<file path="src/rtl/axi_rd_arbiter_pkg.sv">
// Shared definitions for the AXI read-channel arbiter.
//   - arbiter FSM state encodings (ARB_IDLE=0, ARB_AR=1, ARB_R=2)
//   - grant owner encoding
//   - default AXI IDs for the fetch and load requesters
//   - AXI burst type constant
package axi_rd_arbiter_pkg;

  typedef enum logic [1:0] {
    ArbIdle = 2'd0,
    ArbAr   = 2'd1,
    ArbR    = 2'd2
  } arb_state_e;

  typedef enum logic {
    GntInst = 1'b0,
    GntData = 1'b1
  } grant_e;

  localparam logic [3:0] DEF_INST_ID    = 4'd0;
  localparam logic [3:0] DEF_DATA_ID    = 4'd1;
  localparam logic [1:0] AXI_BURST_INCR = 2'b01;
  // Fetches are always full 32-bit words.
  localparam logic [2:0] INST_SIZE      = 3'd2;

endpackage

</file>
<file path="src/rtl/axi_rd_arbiter.sv">
// Single-outstanding AXI read arbiter shared by instruction fetch and data load.
//
// Ports:
//   clk, reset             clock, synchronous active-high reset
//   flush                  pipeline redirect; cancels a pending or in-flight fetch
//   inst_req_*             fetch request (valid/addr in, ready pulse out)
//   inst_rvalid/rdata      fetch response (1-cycle pulse, combinational from the R beat)
//   data_req_*             load request (valid/addr/size in, ready pulse out)
//   data_rvalid/rdata      load response (1-cycle pulse, combinational from the R beat)
//   ar*, r*                AXI read address and read data channels (single-beat INCR)
//
// Build option: ARB_ROUND_ROBIN_EN selects round-robin arbitration between
// simultaneous requests; when undefined, loads have fixed priority over fetches.
module axi_rd_arbiter
  import axi_rd_arbiter_pkg::*;
#(
  parameter int unsigned ADDR_W  = 32,
  parameter int unsigned DATA_W  = 32,
  parameter logic [3:0]  INST_ID = DEF_INST_ID,
  parameter logic [3:0]  DATA_ID = DEF_DATA_ID
) (
  input  logic              clk,
  input  logic              reset,
  input  logic              flush,
  input  logic              inst_req_valid,
  input  logic [ADDR_W-1:0] inst_req_addr,
  output logic              inst_req_ready,
  output logic              inst_rvalid,
  output logic [DATA_W-1:0] inst_rdata,
  input  logic              data_req_valid,
  input  logic [ADDR_W-1:0] data_req_addr,
  input  logic [2:0]        data_req_size,
  output logic              data_req_ready,
  output logic              data_rvalid,
  output logic [DATA_W-1:0] data_rdata,
  output logic [3:0]        arid,
  output logic [ADDR_W-1:0] araddr,
  output logic [7:0]        arlen,
  output logic [2:0]        arsize,
  output logic [1:0]        arburst,
  output logic              arvalid,
  input  logic              arready,
  input  logic [3:0]        rid,
  input  logic [DATA_W-1:0] rdata,
  input  logic              rlast,
  input  logic              rvalid,
  output logic              rready
);

  arb_state_e        state_q, state_d;
  grant_e            grant_q, grant_d;
  logic              drop_q, drop_d;
  logic [ADDR_W-1:0] addr_q, addr_d;
  logic [3:0]        id_q, id_d;
  logic [2:0]        size_q, size_d;

  logic inst_elig;
  logic pick_data;
  logic beat_done;

  // A flush in IDLE only suppresses the fetch grant for that cycle.
  assign inst_elig = inst_req_valid & ~flush;

`ifdef ARB_ROUND_ROBIN_EN
  grant_e last_q, last_d;
  assign pick_data = data_req_valid & (~inst_elig | (last_q == GntInst));
`else
  assign pick_data = data_req_valid;
`endif

  // Beats carrying a foreign ID are ignored: no response and no state change.
  assign beat_done = (state_q == ArbR) & rvalid & rlast & (rid == id_q);

  always_comb begin
    state_d        = state_q;
    grant_d        = grant_q;
    drop_d         = drop_q;
    addr_d         = addr_q;
    id_d           = id_q;
    size_d         = size_q;
    inst_req_ready = 1'b0;
    data_req_ready = 1'b0;
`ifdef ARB_ROUND_ROBIN_EN
    last_d         = last_q;
`endif
    unique case (state_q)
      ArbIdle: begin
        // Ready is combinational, so it must stay low while reset is held.
        if (!reset && (pick_data || inst_elig)) begin
          state_d = ArbAr;
          drop_d  = 1'b0;
          if (pick_data) begin
            grant_d        = GntData;
            addr_d         = data_req_addr;
            size_d         = data_req_size;
            id_d           = DATA_ID;
            data_req_ready = 1'b1;
`ifdef ARB_ROUND_ROBIN_EN
            last_d         = GntData;
`endif
          end else begin
            grant_d        = GntInst;
            addr_d         = inst_req_addr;
            size_d         = INST_SIZE;
            id_d           = INST_ID;
            inst_req_ready = 1'b1;
`ifdef ARB_ROUND_ROBIN_EN
            last_d         = GntInst;
`endif
          end
        end
      end
      ArbAr: begin
        if (flush && (grant_q == GntInst)) drop_d = 1'b1;
        if (arready) state_d = ArbR;
      end
      ArbR: begin
        if (flush && (grant_q == GntInst)) drop_d = 1'b1;
        if (beat_done) begin
          state_d = ArbIdle;
          drop_d  = 1'b0;
        end
      end
      default: state_d = ArbIdle;
    endcase
  end

  always_ff @(posedge clk) begin
    if (reset) begin
      state_q <= ArbIdle;
      grant_q <= GntInst;
      drop_q  <= 1'b0;
      addr_q  <= '0;
      id_q    <= '0;
      size_q  <= '0;
    end else begin
      state_q <= state_d;
      grant_q <= grant_d;
      drop_q  <= drop_d;
      addr_q  <= addr_d;
      id_q    <= id_d;
      size_q  <= size_d;
    end
  end

`ifdef ARB_ROUND_ROBIN_EN
  always_ff @(posedge clk) begin
    if (reset) last_q <= GntInst;
    else       last_q <= last_d;
  end
`endif

  assign arvalid = (state_q == ArbAr);
  assign rready  = (state_q == ArbR);
  assign araddr  = addr_q;
  assign arid    = id_q;
  assign arsize  = size_q;
  assign arlen   = 8'd0;
  assign arburst = AXI_BURST_INCR;

  assign data_rvalid = beat_done & (grant_q == GntData);
  // A flush in the same cycle as the beat also kills the fetch response.
  assign inst_rvalid = beat_done & (grant_q == GntInst) & ~drop_q & ~flush;
  assign data_rdata  = rdata;
  assign inst_rdata  = rdata;

endmodule

</file>
<file path="config.mk">
export PLATFORM = asap7
export DESIGN_NAME = axi_rd_arbiter
export DESIGN_NICKNAME = d
export VERILOG_FILES = /design/src/rtl/axi_rd_arbiter_pkg.sv /design/src/rtl/axi_rd_arbiter.sv
export SDC_FILE = /design/constraint.sdc
export NUM_CORES = 1
export LEC_CHECK = 0
export ABC_AREA = 1
export BUFFER_PORTS_ARGS = -buffer_cell BUFx2_ASAP7_75t_R
export CAP_MARGIN = 5
export CORE_ASPECT_RATIO = 0.8
export CORE_MARGIN = 1.5
export CORE_UTILIZATION = 29
export CORNER = BC
export DETAILED_ROUTE_END_ITERATION = 10
export PLACE_DENSITY = 0.65
export SLEW_MARGIN = 20
export SYNTH_ARGS = -nofsm -noshare
export SYNTH_HDL_FRONTEND = slang
export SYNTH_SLANG_ARGS = --single-unit
</file>
<file path="constraint.sdc">
# times in ps, capacitances in fF
create_clock -name clk -period 250 [get_ports clk]
set_clock_uncertainty 20 [all_clocks]
set_input_delay 12.5 -clock clk [delete_from_list [all_inputs] [get_ports clk]]
set_output_delay 12.5 -clock clk [all_outputs]
set_load 3 [all_outputs]
</file>
==> results_dict.tcl, run 1 <==
set metrics [dict create \
    die_h_microns 14.07 \
    rows 40 \
    fin_tns_setup_ps 0 \
    grt_pass1_wl_mm 1.695 \
    die_x_microns 16.83 \
    p_clk_share_pct 21.5 \
    vdd_ir_drop_max_mv 2.704 \
    cp-end-kind "output pin" \
    max_stage_delay_ps 49 \
    pin_count 230 \
    p_seq_share_pct 37.4 \
    viasPerCell 5.532 \
    post-route-period-util_pct 87.39 \
    postRouteWirelength_mm 1.096 \
    syn_avg_cell_area_sq_um 0.1065 \
    cts_root_buffer "BUFx4" \
    dpl_worst_slack_ps 57.07 \
    synth_cells 417 \
    yosys_register_bits 39 \
    power_density_nw_per_um2 11630 \
    wl_per_cell_microns 1.584 \
    portBuffers 120 \
    min_path_type "in -> reg" \
    core-area_sq_um 148.7 \
    drc 0 \
    path_clk_slew_ps 18 \
    antennaDiodeCount 0 \
    setup_slack_ps 31.52 \
    synth_area_leaders "DFFHQNx1 (26%), BUFx2 (16%), NAND2x1 (15%)" \
    switchingPower_mw 0.2489 \
    synthDominantCellAreaShare_pct 25.62 \
    p_int_mw 0.4612 \
    cp_max_fo 8 \
    drtIter0Drc 42 \
    clkLatencyLatePin_ps 42 \
    synth_cell_types 21 \
    first_pass_iters 3 \
    dp_cells 534 \
    grt_overflow 0 \
    grt_max_degree 39 \
    netlist_area_sq_um 44.40 \
    fin_area_sq_um 61.06 \
    synth_warnings 1 \
    worst-path-buf-inv 1 \
    cts_sinks 39 \
    cts_buffers 5 \
    setup_viol 0 \
    cap_violations 0 \
    hold_ws_ps 0.2607 \
    crit_family "simple AND/OR/NAND/NOR gates" \
    required_ps 218 \
    start_kind "register" \
    tightest_slew_ps 124.4 \
    final_util_pct 41.06 \
    crit_path_top_delay_cell "DFFHQNx1" \
    clock_path_buffers 2 \
    yosysSeqAreaShare_pct 25.62 \
    cp.arrival_ps 186 \
    drv_slew 0 \
    dpl_cell_area_sq_um 49.31 \
    vias 3828 \
    rsz0062_at_grt "no" \
    cts_max_level 2 \
    place_congestion 0.5492 \
    cts_tree "built" \
    power.total_mw 0.7101 \
    combPwrFrac_pct 41.1 \
    p_leak_nw 36.88 \
    area_growth_syn_to_layout_pct 37.54 \
    initial_core_util_pct 29.85 \
    swShare_pct 35.05 \
    nNetsFinal 722 \
    drive_gt1_share_pct 47.71 \
    hold_violations 0 \
    track_usage_pct 5.433 \
    ctsResizeCount 0 \
    fmax_ghz 4.577 \
    dp_hpwl_microns 786.4 \
    relSlewSlack_pct 61.13 \
    synth_area_leader_cell "DFFHQNx1" \
    dieArea_sq_um 236.8 \
    path_cells "AND2x2 -> NAND2x1 -> NOR2x1 -> BUFx2" \
    outcome "complete, no violations" \
    fin_crit_ps 218.5 \
    antenna_left 0 \
    final_cell_count_no_fill 692 \
    crit_type "reg -> out" \
    grt_pass1_vias 3688 \
]
==> cells by family (layout without fill, tap and decap cells) <==
| kind of cell | Yosys count | after routing | synth area share, % |
|---|---|---|---|
| buffers and inverters | 179 | 363 | 24.76 |
| and+or+nand+nor | 122 | 122 | 29.62 |
| AOI/OAI and AO/OA | 74 | 74 | 19.44 |
| DFF | 39 | 39 | 25.62 |
| other | 2 | 13 | 0.1970 |
| xor gates and xnor gates | 1 | 1 | 0.3612 |
==> worst paths after layout <==
| kind | startpoint | end | slack, ps | cells after the start |
|---|---|---|---|---|
| worst max register to register | state_q[0]$_SDFFE_PP0P_ | arsize[2]$_SDFFE_PP0P_ | 44 | 6 |
| worst min-delay path | reset | araddr[29]$_SDFFE_PP0P_ | 0.3 | 4 |
| worst min register to register | araddr[13]$_SDFFE_PP0P_ | araddr[13]$_SDFFE_PP0P_ | 28 | 3 |
| worst max-delay path | state_q[0]$_SDFFE_PP0P_ | inst_req_ready | 32 | 4 |
==> layout by cell type (no fill, tap or decap), types with 2 or more instances in the layout <==
cell,count
BUFx3,5
OAI21x1,33
AOI21x1,38
BUFx2,271
BUFx6f,4
NAND2x1,74
BUFx4f,2
TIELOx1,12
NOR2x1,6
DFFHQNx1,39
NAND3x1,33
INVx1,76
BUFx4,5
AND3x1,5
==> tightest hold or removal path, stage by stage <==
cell	delay, ps
BUFx2	10
BUFx2	16
BUFx6f	25
AOI21x1	10
==> power by group through the flow <==
stage | sequential (mW) | clock (mW) | combinational, mW
after floorplan | 0.274 | 0 | 0.219
after global placement | 0.274 | 0 | 0.230
after detailed placement | 0.274 | 0 | 0.233
after CTS | 0.266 | 0.157 | 0.275
after global routing | 0.266 | 0.164 | 0.306
final | 0.266 | 0.153 | 0.292
==> cells in the mapped netlist <==
cell type	count
OAI21x1	33
AO21x1	1
OR2x2	1
TIEHIx1	1
OA211x2	1
BUFx3	1
NAND2x1	74
AND2x2	1
NOR2x2	1
XNOR2x2	1
TIELOx1	1
NAND3x1	33
AOI22x1	1
OR4x1	1
DFFHQNx1	39
NOR2x1	6
AOI21x1	38
BUFx2	100
AND3x1	5
INVx1	76
BUFx6f	2
==> area by class of cell <==
class	count	area (sq um)
fill	745	87.66
multi-input combinational	197	21.94
timing repair buffer	279	20.70
sequential	39	11.37
inverter	76	3.324
tap	80	2.333
clock buffer	8	0.8165
tie	13	0.5686
==> metal layers <==
layer	GRT usage, %	routed length (microns)
M7	0	0
M6	0.2317	3
M5	1.664	66
M4	3.168	126
M3	10.67	491
M2	10.92	409
==> registers in the layout, summed over array words and instances (netlist names) <==
register and cells:
arid 1, state_q 2, araddr 32, arsize 3
drop_q 1
==> repair_timing <==
item,CTS,global route
hold buffers,109,41
setup buffers,0,0
endpoints found under the hold margin,39,11
setup endpoints to repair,0,0
Power figures use the tool's default switching activity.
==> run 2: changes to the inputs <==
--- a/config.mk
+++ b/config.mk
@@ -13,7 +13,9 @@
 export CORE_UTILIZATION = 29
 export CORNER = BC
 export DETAILED_ROUTE_END_ITERATION = 10
+export MAX_ROUTING_LAYER = M5
 export PLACE_DENSITY = 0.65
+export REMOVE_ABC_BUFFERS = 1
 export SLEW_MARGIN = 20
 export SYNTH_ARGS = -nofsm -noshare
 export SYNTH_HDL_FRONTEND = slang
==> results_dict.tcl, run 2 (synthesized netlist as in run 1, its figures left out) <==
set metrics [dict create \
    antenna_left 0 \
    post-route-period-util_pct 92.97 \
    cts_tree "built" \
    portBuffers 120 \
    die_x_microns 16.83 \
    final_common_cell "BUFx2" \
    place_congestion 0.5680 \
    min_path_cells 4 \
    crit-reg2reg-launch "state_q[0]$_SDFFE_PP0P_" \
    dpl_cell_area_sq_um 49.13 \
    first_pass_iters 2 \
    antennaDiodeCount 0 \
    dieArea_sq_um 236.8 \
    postRouteWirelength_mm 1.323 \
    final_cell_count_no_fill 696 \
    dp_hpwl_mm 1.001 \
    cp-end-kind "output pin" \
    drtIter0Drc 46 \
    relSlewSlack_pct 58.17 \
    drive_gt1_share_pct 48.05 \
    rows 40 \
    layout_common_cells "BUFx2 (275), INVx1 (76), NAND2x1 (74), DFFHQNx1 (39), AOI21x1 (38)" \
    p_clk_share_pct 21.4 \
    power_density_nw_per_um2 11550 \
    fmax_ghz 4.302 \
    postCtsSetupBuffers 0 \
    fin_crit_ps 232.4 \
    cp_max_fo 20 \
    cp.arrival_ps 200 \
    combPwrFrac_pct 41.0 \
    dpl_worst_slack_ps 49.14 \
    drv_slew 0 \
    swShare_pct 34.84 \
    largest_reg_flops 32 \
    r2r_cells 5 \
    hp-start "data_req_valid" \
    cts_max_level 2 \
    wl_per_cell_microns 1.901 \
    cts_root_buffer "BUFx4" \
    fin_tns_setup_ps 0 \
    grt_overflow 0 \
    track_usage_pct 8.274 \
    grt_pass1_vias 3698 \
    setup_viol 0 \
    required_ps 218 \
    clkLatencyLatePin_ps 41 \
    start_kind "register" \
    hold_violations 0 \
    hold_ws_ps 1.707 \
    initial_core_util_pct 29.85 \
    cap_violations 0 \
    outcome "complete, no violations" \
    path_clk_slew_ps 16 \
    holdPathEnd "state_q[0]$_SDFFE_PP0P_" \
    core-area_sq_um 148.7 \
    nNetsFinal 726 \
    ctsResizeCount 0 \
    die_h_microns 14.07 \
    power.total_mw 0.7063 \
    viasPerCell 5.648 \
    cts_sinks 39 \
    rsz0062_at_grt "no" \
    p_leak_nw 36.80 \
    grt_max_degree 36 \
    fin_area_sq_um 61.18 \
    p_seq_share_pct 37.6 \
    cts_buffers 5 \
    vias 3931 \
    area_growth_syn_to_layout_pct 37.80 \
    setup_slack_ps 17.57 \
    grt_pass1_wl_mm 1.873 \
    switchingPower_mw 0.2461 \
    pin_count 230 \
    r2r-end "araddr[25]$_SDFFE_PP0P_" \
    min_path_type "in -> reg" \
    dp_cells 534 \
    tightest_slew_ps 133.9 \
    rrSetupSlack_ps 47 \
    clock_path_buffers 2 \
    hold_buffers 109 \
    final_util_pct 41.14 \
    drc 0 \
    crit_type "reg -> out" \
    vdd_ir_drop_max_mv 2.626 \
    p_int_mw 0.4602 \
]
run 2: cell count changes in the layout (fill, tap and decap cells not counted), sizes merged:
cell  change
BUF       +4
run 2: cell type report:
class                      instances  area [sq um]
fill                             738         87.54
timing repair buffer             283         20.82
inverter                          76         3.324
sequential                        39         11.37
multi-input combinational        197         21.94
tap                               80         2.333
clock buffer                       8        0.8165
tie                               13        0.5686
run 2: power by group through the flow:
stage          Sequential, mW  Combinational (mW)  Clock (mW)
6_report                0.266               0.290       0.151
5_1_grt                 0.266               0.304       0.161
4_1_cts                 0.266               0.272       0.156
3_5_place_dp            0.274               0.230           0
3_3_place_gp            0.274               0.228           0
2_1_floorplan           0.274               0.147           0
run 2: worst max path at each step:
| stage | slack, ps | endpoint | from |
|---|---|---|---|
| floorplan | -97 | inst_req_ready | state_q[0]$_SDFFE_PP0P_ |
| global placement | 50 | inst_req_ready | data_req_valid |
| detailed placement | 49 | inst_req_ready | data_req_valid |
| CTS | 15 | inst_req_ready | state_q[0]$_SDFFE_PP0P_ |
| global route | 7 | inst_req_ready | state_q[0]$_SDFFE_PP0P_ |
| finish | 18 | inst_req_ready | state_q[0]$_SDFFE_PP0P_ |
run 2: per-layer routing:
layer | share of wire, % | wire, microns | track usage [%] | vias up
M1 | - | - | - | 1568
M2 | 38 | 502 | 13.42 | 1911
M3 | 35 | 458 | 9.352 | 277
M4 | 19 | 255 | 6.832 | 175
M5 | 8.0 | 106 | 2.340 | 0
M6 | 0 | 0 | - | 0
M7 | 0 | 0 | - | -
run 2: critical path, stage by stage (launching register included):
cell	delay, ps
DFFHQNx1	49
AND2x2	27
NAND2x1	14
BUFx3	33
NOR2x1	12
BUFx2	20
==> run 3: changes to the inputs <==
--- a/config.mk
+++ b/config.mk
@@ -14,7 +14,7 @@
 export CORNER = BC
 export DETAILED_ROUTE_END_ITERATION = 10
 export MAX_ROUTING_LAYER = M5
-export PLACE_DENSITY = 0.65
+export PLACE_DENSITY = 0.56
 export REMOVE_ABC_BUFFERS = 1
 export SLEW_MARGIN = 20
 export SYNTH_ARGS = -nofsm -noshare
==> results_dict.tcl, run 3 (synthesized netlist as in run 1, its figures left out) <==
set metrics [dict create \
    outcome "complete, no violations" \
    crit_end "inst_req_ready" \
    nNetsFinal 724 \
    area_growth_syn_to_layout_pct 37.24 \
    max_stage_delay_ps 49 \
    layout_common_cells "BUFx2 (272), INVx1 (76), NAND2x1 (74), DFFHQNx1 (39), AOI21x1 (38)" \
    hold_ws_ps 2.664 \
    postRouteWirelength_mm 1.319 \
    multiInputGateArea_sq_um 21.94 \
    nFillCells 798 \
    rows 40 \
    r2r-end "araddr[29]$_SDFFE_PP0P_" \
    core-area_sq_um 148.7 \
    fin_tns_setup_ps 0 \
    antenna_left 0 \
    setup_slack_ps 19.01 \
    start_kind "register" \
    cts_tree "built" \
    portBuffers 120 \
    combPwrFrac_pct 42.5 \
    rrSetupSlack_ps 62 \
    rsz0062_at_grt "no" \
    cp_max_fo 30 \
    fmax_ghz 4.329 \
    clock_path_buffers 2 \
    path_clk_slew_ps 16 \
    crit-reg2reg-launch "state_q[0]$_SDFFE_PP0P_" \
    p_int_mw 0.4416 \
    grt_pass1_wl_mm 1.945 \
    antennaDiodeCount 0 \
    track_usage_pct 8.536 \
    switchingPower_mw 0.2416 \
    final_common_cell "BUFx2" \
    min_path_type "in -> reg" \
    p_clk_share_pct 18.6 \
    grt_overflow 0 \
    required_ps 218 \
    dpl_worst_slack_ps 66.06 \
    p_seq_share_pct 38.9 \
    cts_max_level 2 \
    power_density_nw_per_um2 11210 \
    swShare_pct 35.36 \
    die_x_microns 16.83 \
    first_pass_iters 4 \
    final_cell_count_no_fill 692 \
    initial_core_util_pct 29.85 \
    drtIter0Drc 46 \
    dp_hpwl_microns 988.4 \
    ctsResizeCount 0 \
    p_leak_nw 36.68 \
    cts_buffers 5 \
    drv_slew 0 \
    cts_root_buffer "BUFx4" \
    setup_viol 0 \
    crit_path_top_delay_cell "DFFHQNx1" \
    relSlewSlack_pct 73.82 \
    worst-path-buf-inv 2 \
    power.total_mw 0.6832 \
    grt_max_degree 35 \
    cap_violations 0 \
    fin_area_sq_um 60.93 \
    grt_pass1_vias 3818 \
    cp.arrival_ps 198 \
    cp-startpoint "state_q[0]$_SDFFE_PP0P_" \
    final_util_pct 40.97 \
    tightest_slew_ps 83.78 \
    path_cells "AND2x2 -> NAND2x1 -> BUFx6f -> NOR2x1 -> BUFx2" \
    post-route-period-util_pct 92.40 \
    die_h_microns 14.07 \
    drc 0 \
    crit_family "simple AND/OR/NAND/NOR gates" \
    cts_sinks 39 \
    wl_m4_microns 282 \
    wl_m2_microns 486 \
    largest_reg_flops 32 \
    drive_gt1_share_pct 47.71 \
    vias 3877 \
    pin_count 230 \
    dp_cells 535 \
    viasPerCell 5.603 \
    crit_type "reg -> out" \
    hold_violations 0 \
    cp.depth 5 \
    place_congestion 0.5601 \
    vdd_ir_drop_max_mv 2.726 \
    regArea_sq_um 11.37 \
    r2r_cells 5 \
    dieArea_sq_um 236.8 \
    cp-end-kind "output pin" \
    highest_layer "M5" \
    wl_m3_microns 442 \
    fin_crit_ps 231.0 \
    clkLatencyLatePin_ps 41 \
    dpl_cell_area_sq_um 49.34 \
    wl_per_cell_microns 1.906 \
]
run 3: cell count changes in the layout (fill, tap and decap cells not counted), sizes merged:
| cell | delta |
|---|---|
| BUF | -4 |
run 3: power by group through the flow:
stage	registers, mW	logic (mW)	clock network (mW)
final	0.266	0.290	0.127
after global routing	0.267	0.305	0.138
after CTS	0.266	0.275	0.131
after detailed placement	0.274	0.231	0
after global placement	0.274	0.230	0
after floorplan	0.274	0.147	0
run 3: worst min path at each step:
stage / slack, ps / end / cells after the start / from
floorplan: -13 / araddr[0]$_SDFFE_PP0P_ / 1 / reset
global placement: 5 / data_rdata[9] / 0 / rdata[9]
detailed placement: 5 / data_rdata[9] / 0 / rdata[9]
CTS: -17 / araddr[20]$_SDFFE_PP0P_ / 5 / data_req_addr[20]
global route: 4 / state_q[1]$_SDFFE_PP0P_ / 7 / rvalid
finish: 3 / state_q[1]$_SDFFE_PP0P_ / 7 / rvalid
run 3: tightest hold or removal path: cells and delay by family:
| kind | cells | cell delay (ps) |
|---|---|---|
| AND/OR/NAND/NOR | 4 | 30 |
| buffers and inverters | 2 | 23 |
| AO/OA/AOI/OAI | 1 | 9 |
run 3: layout make-up:
cell class | count | share of cell area (%)
clock buffer | 6 | 0.9572
inverter | 76 | 5.456
multi-input combinational | 197 | 36.01
sequential | 39 | 18.66
tap | 80 | 3.829
tie | 13 | 0.9332
timing repair buffer | 281 | 34.15
run 3: per-layer routing:
metal | vias up | track usage, %
M1 | 1562 | -
M2 | 1861 | 13.56
M3 | 269 | 9.532
M4 | 185 | 7.541
M5 | 0 | 2.374
M6 | 0 | -
M7 | - | -
run 3: what timing repair did:
item | 4_1_cts | 5_1_grt
setup buffers | 0 | 0
hold endpoints to repair | 39 | 10
hold buffers | 112 | 39
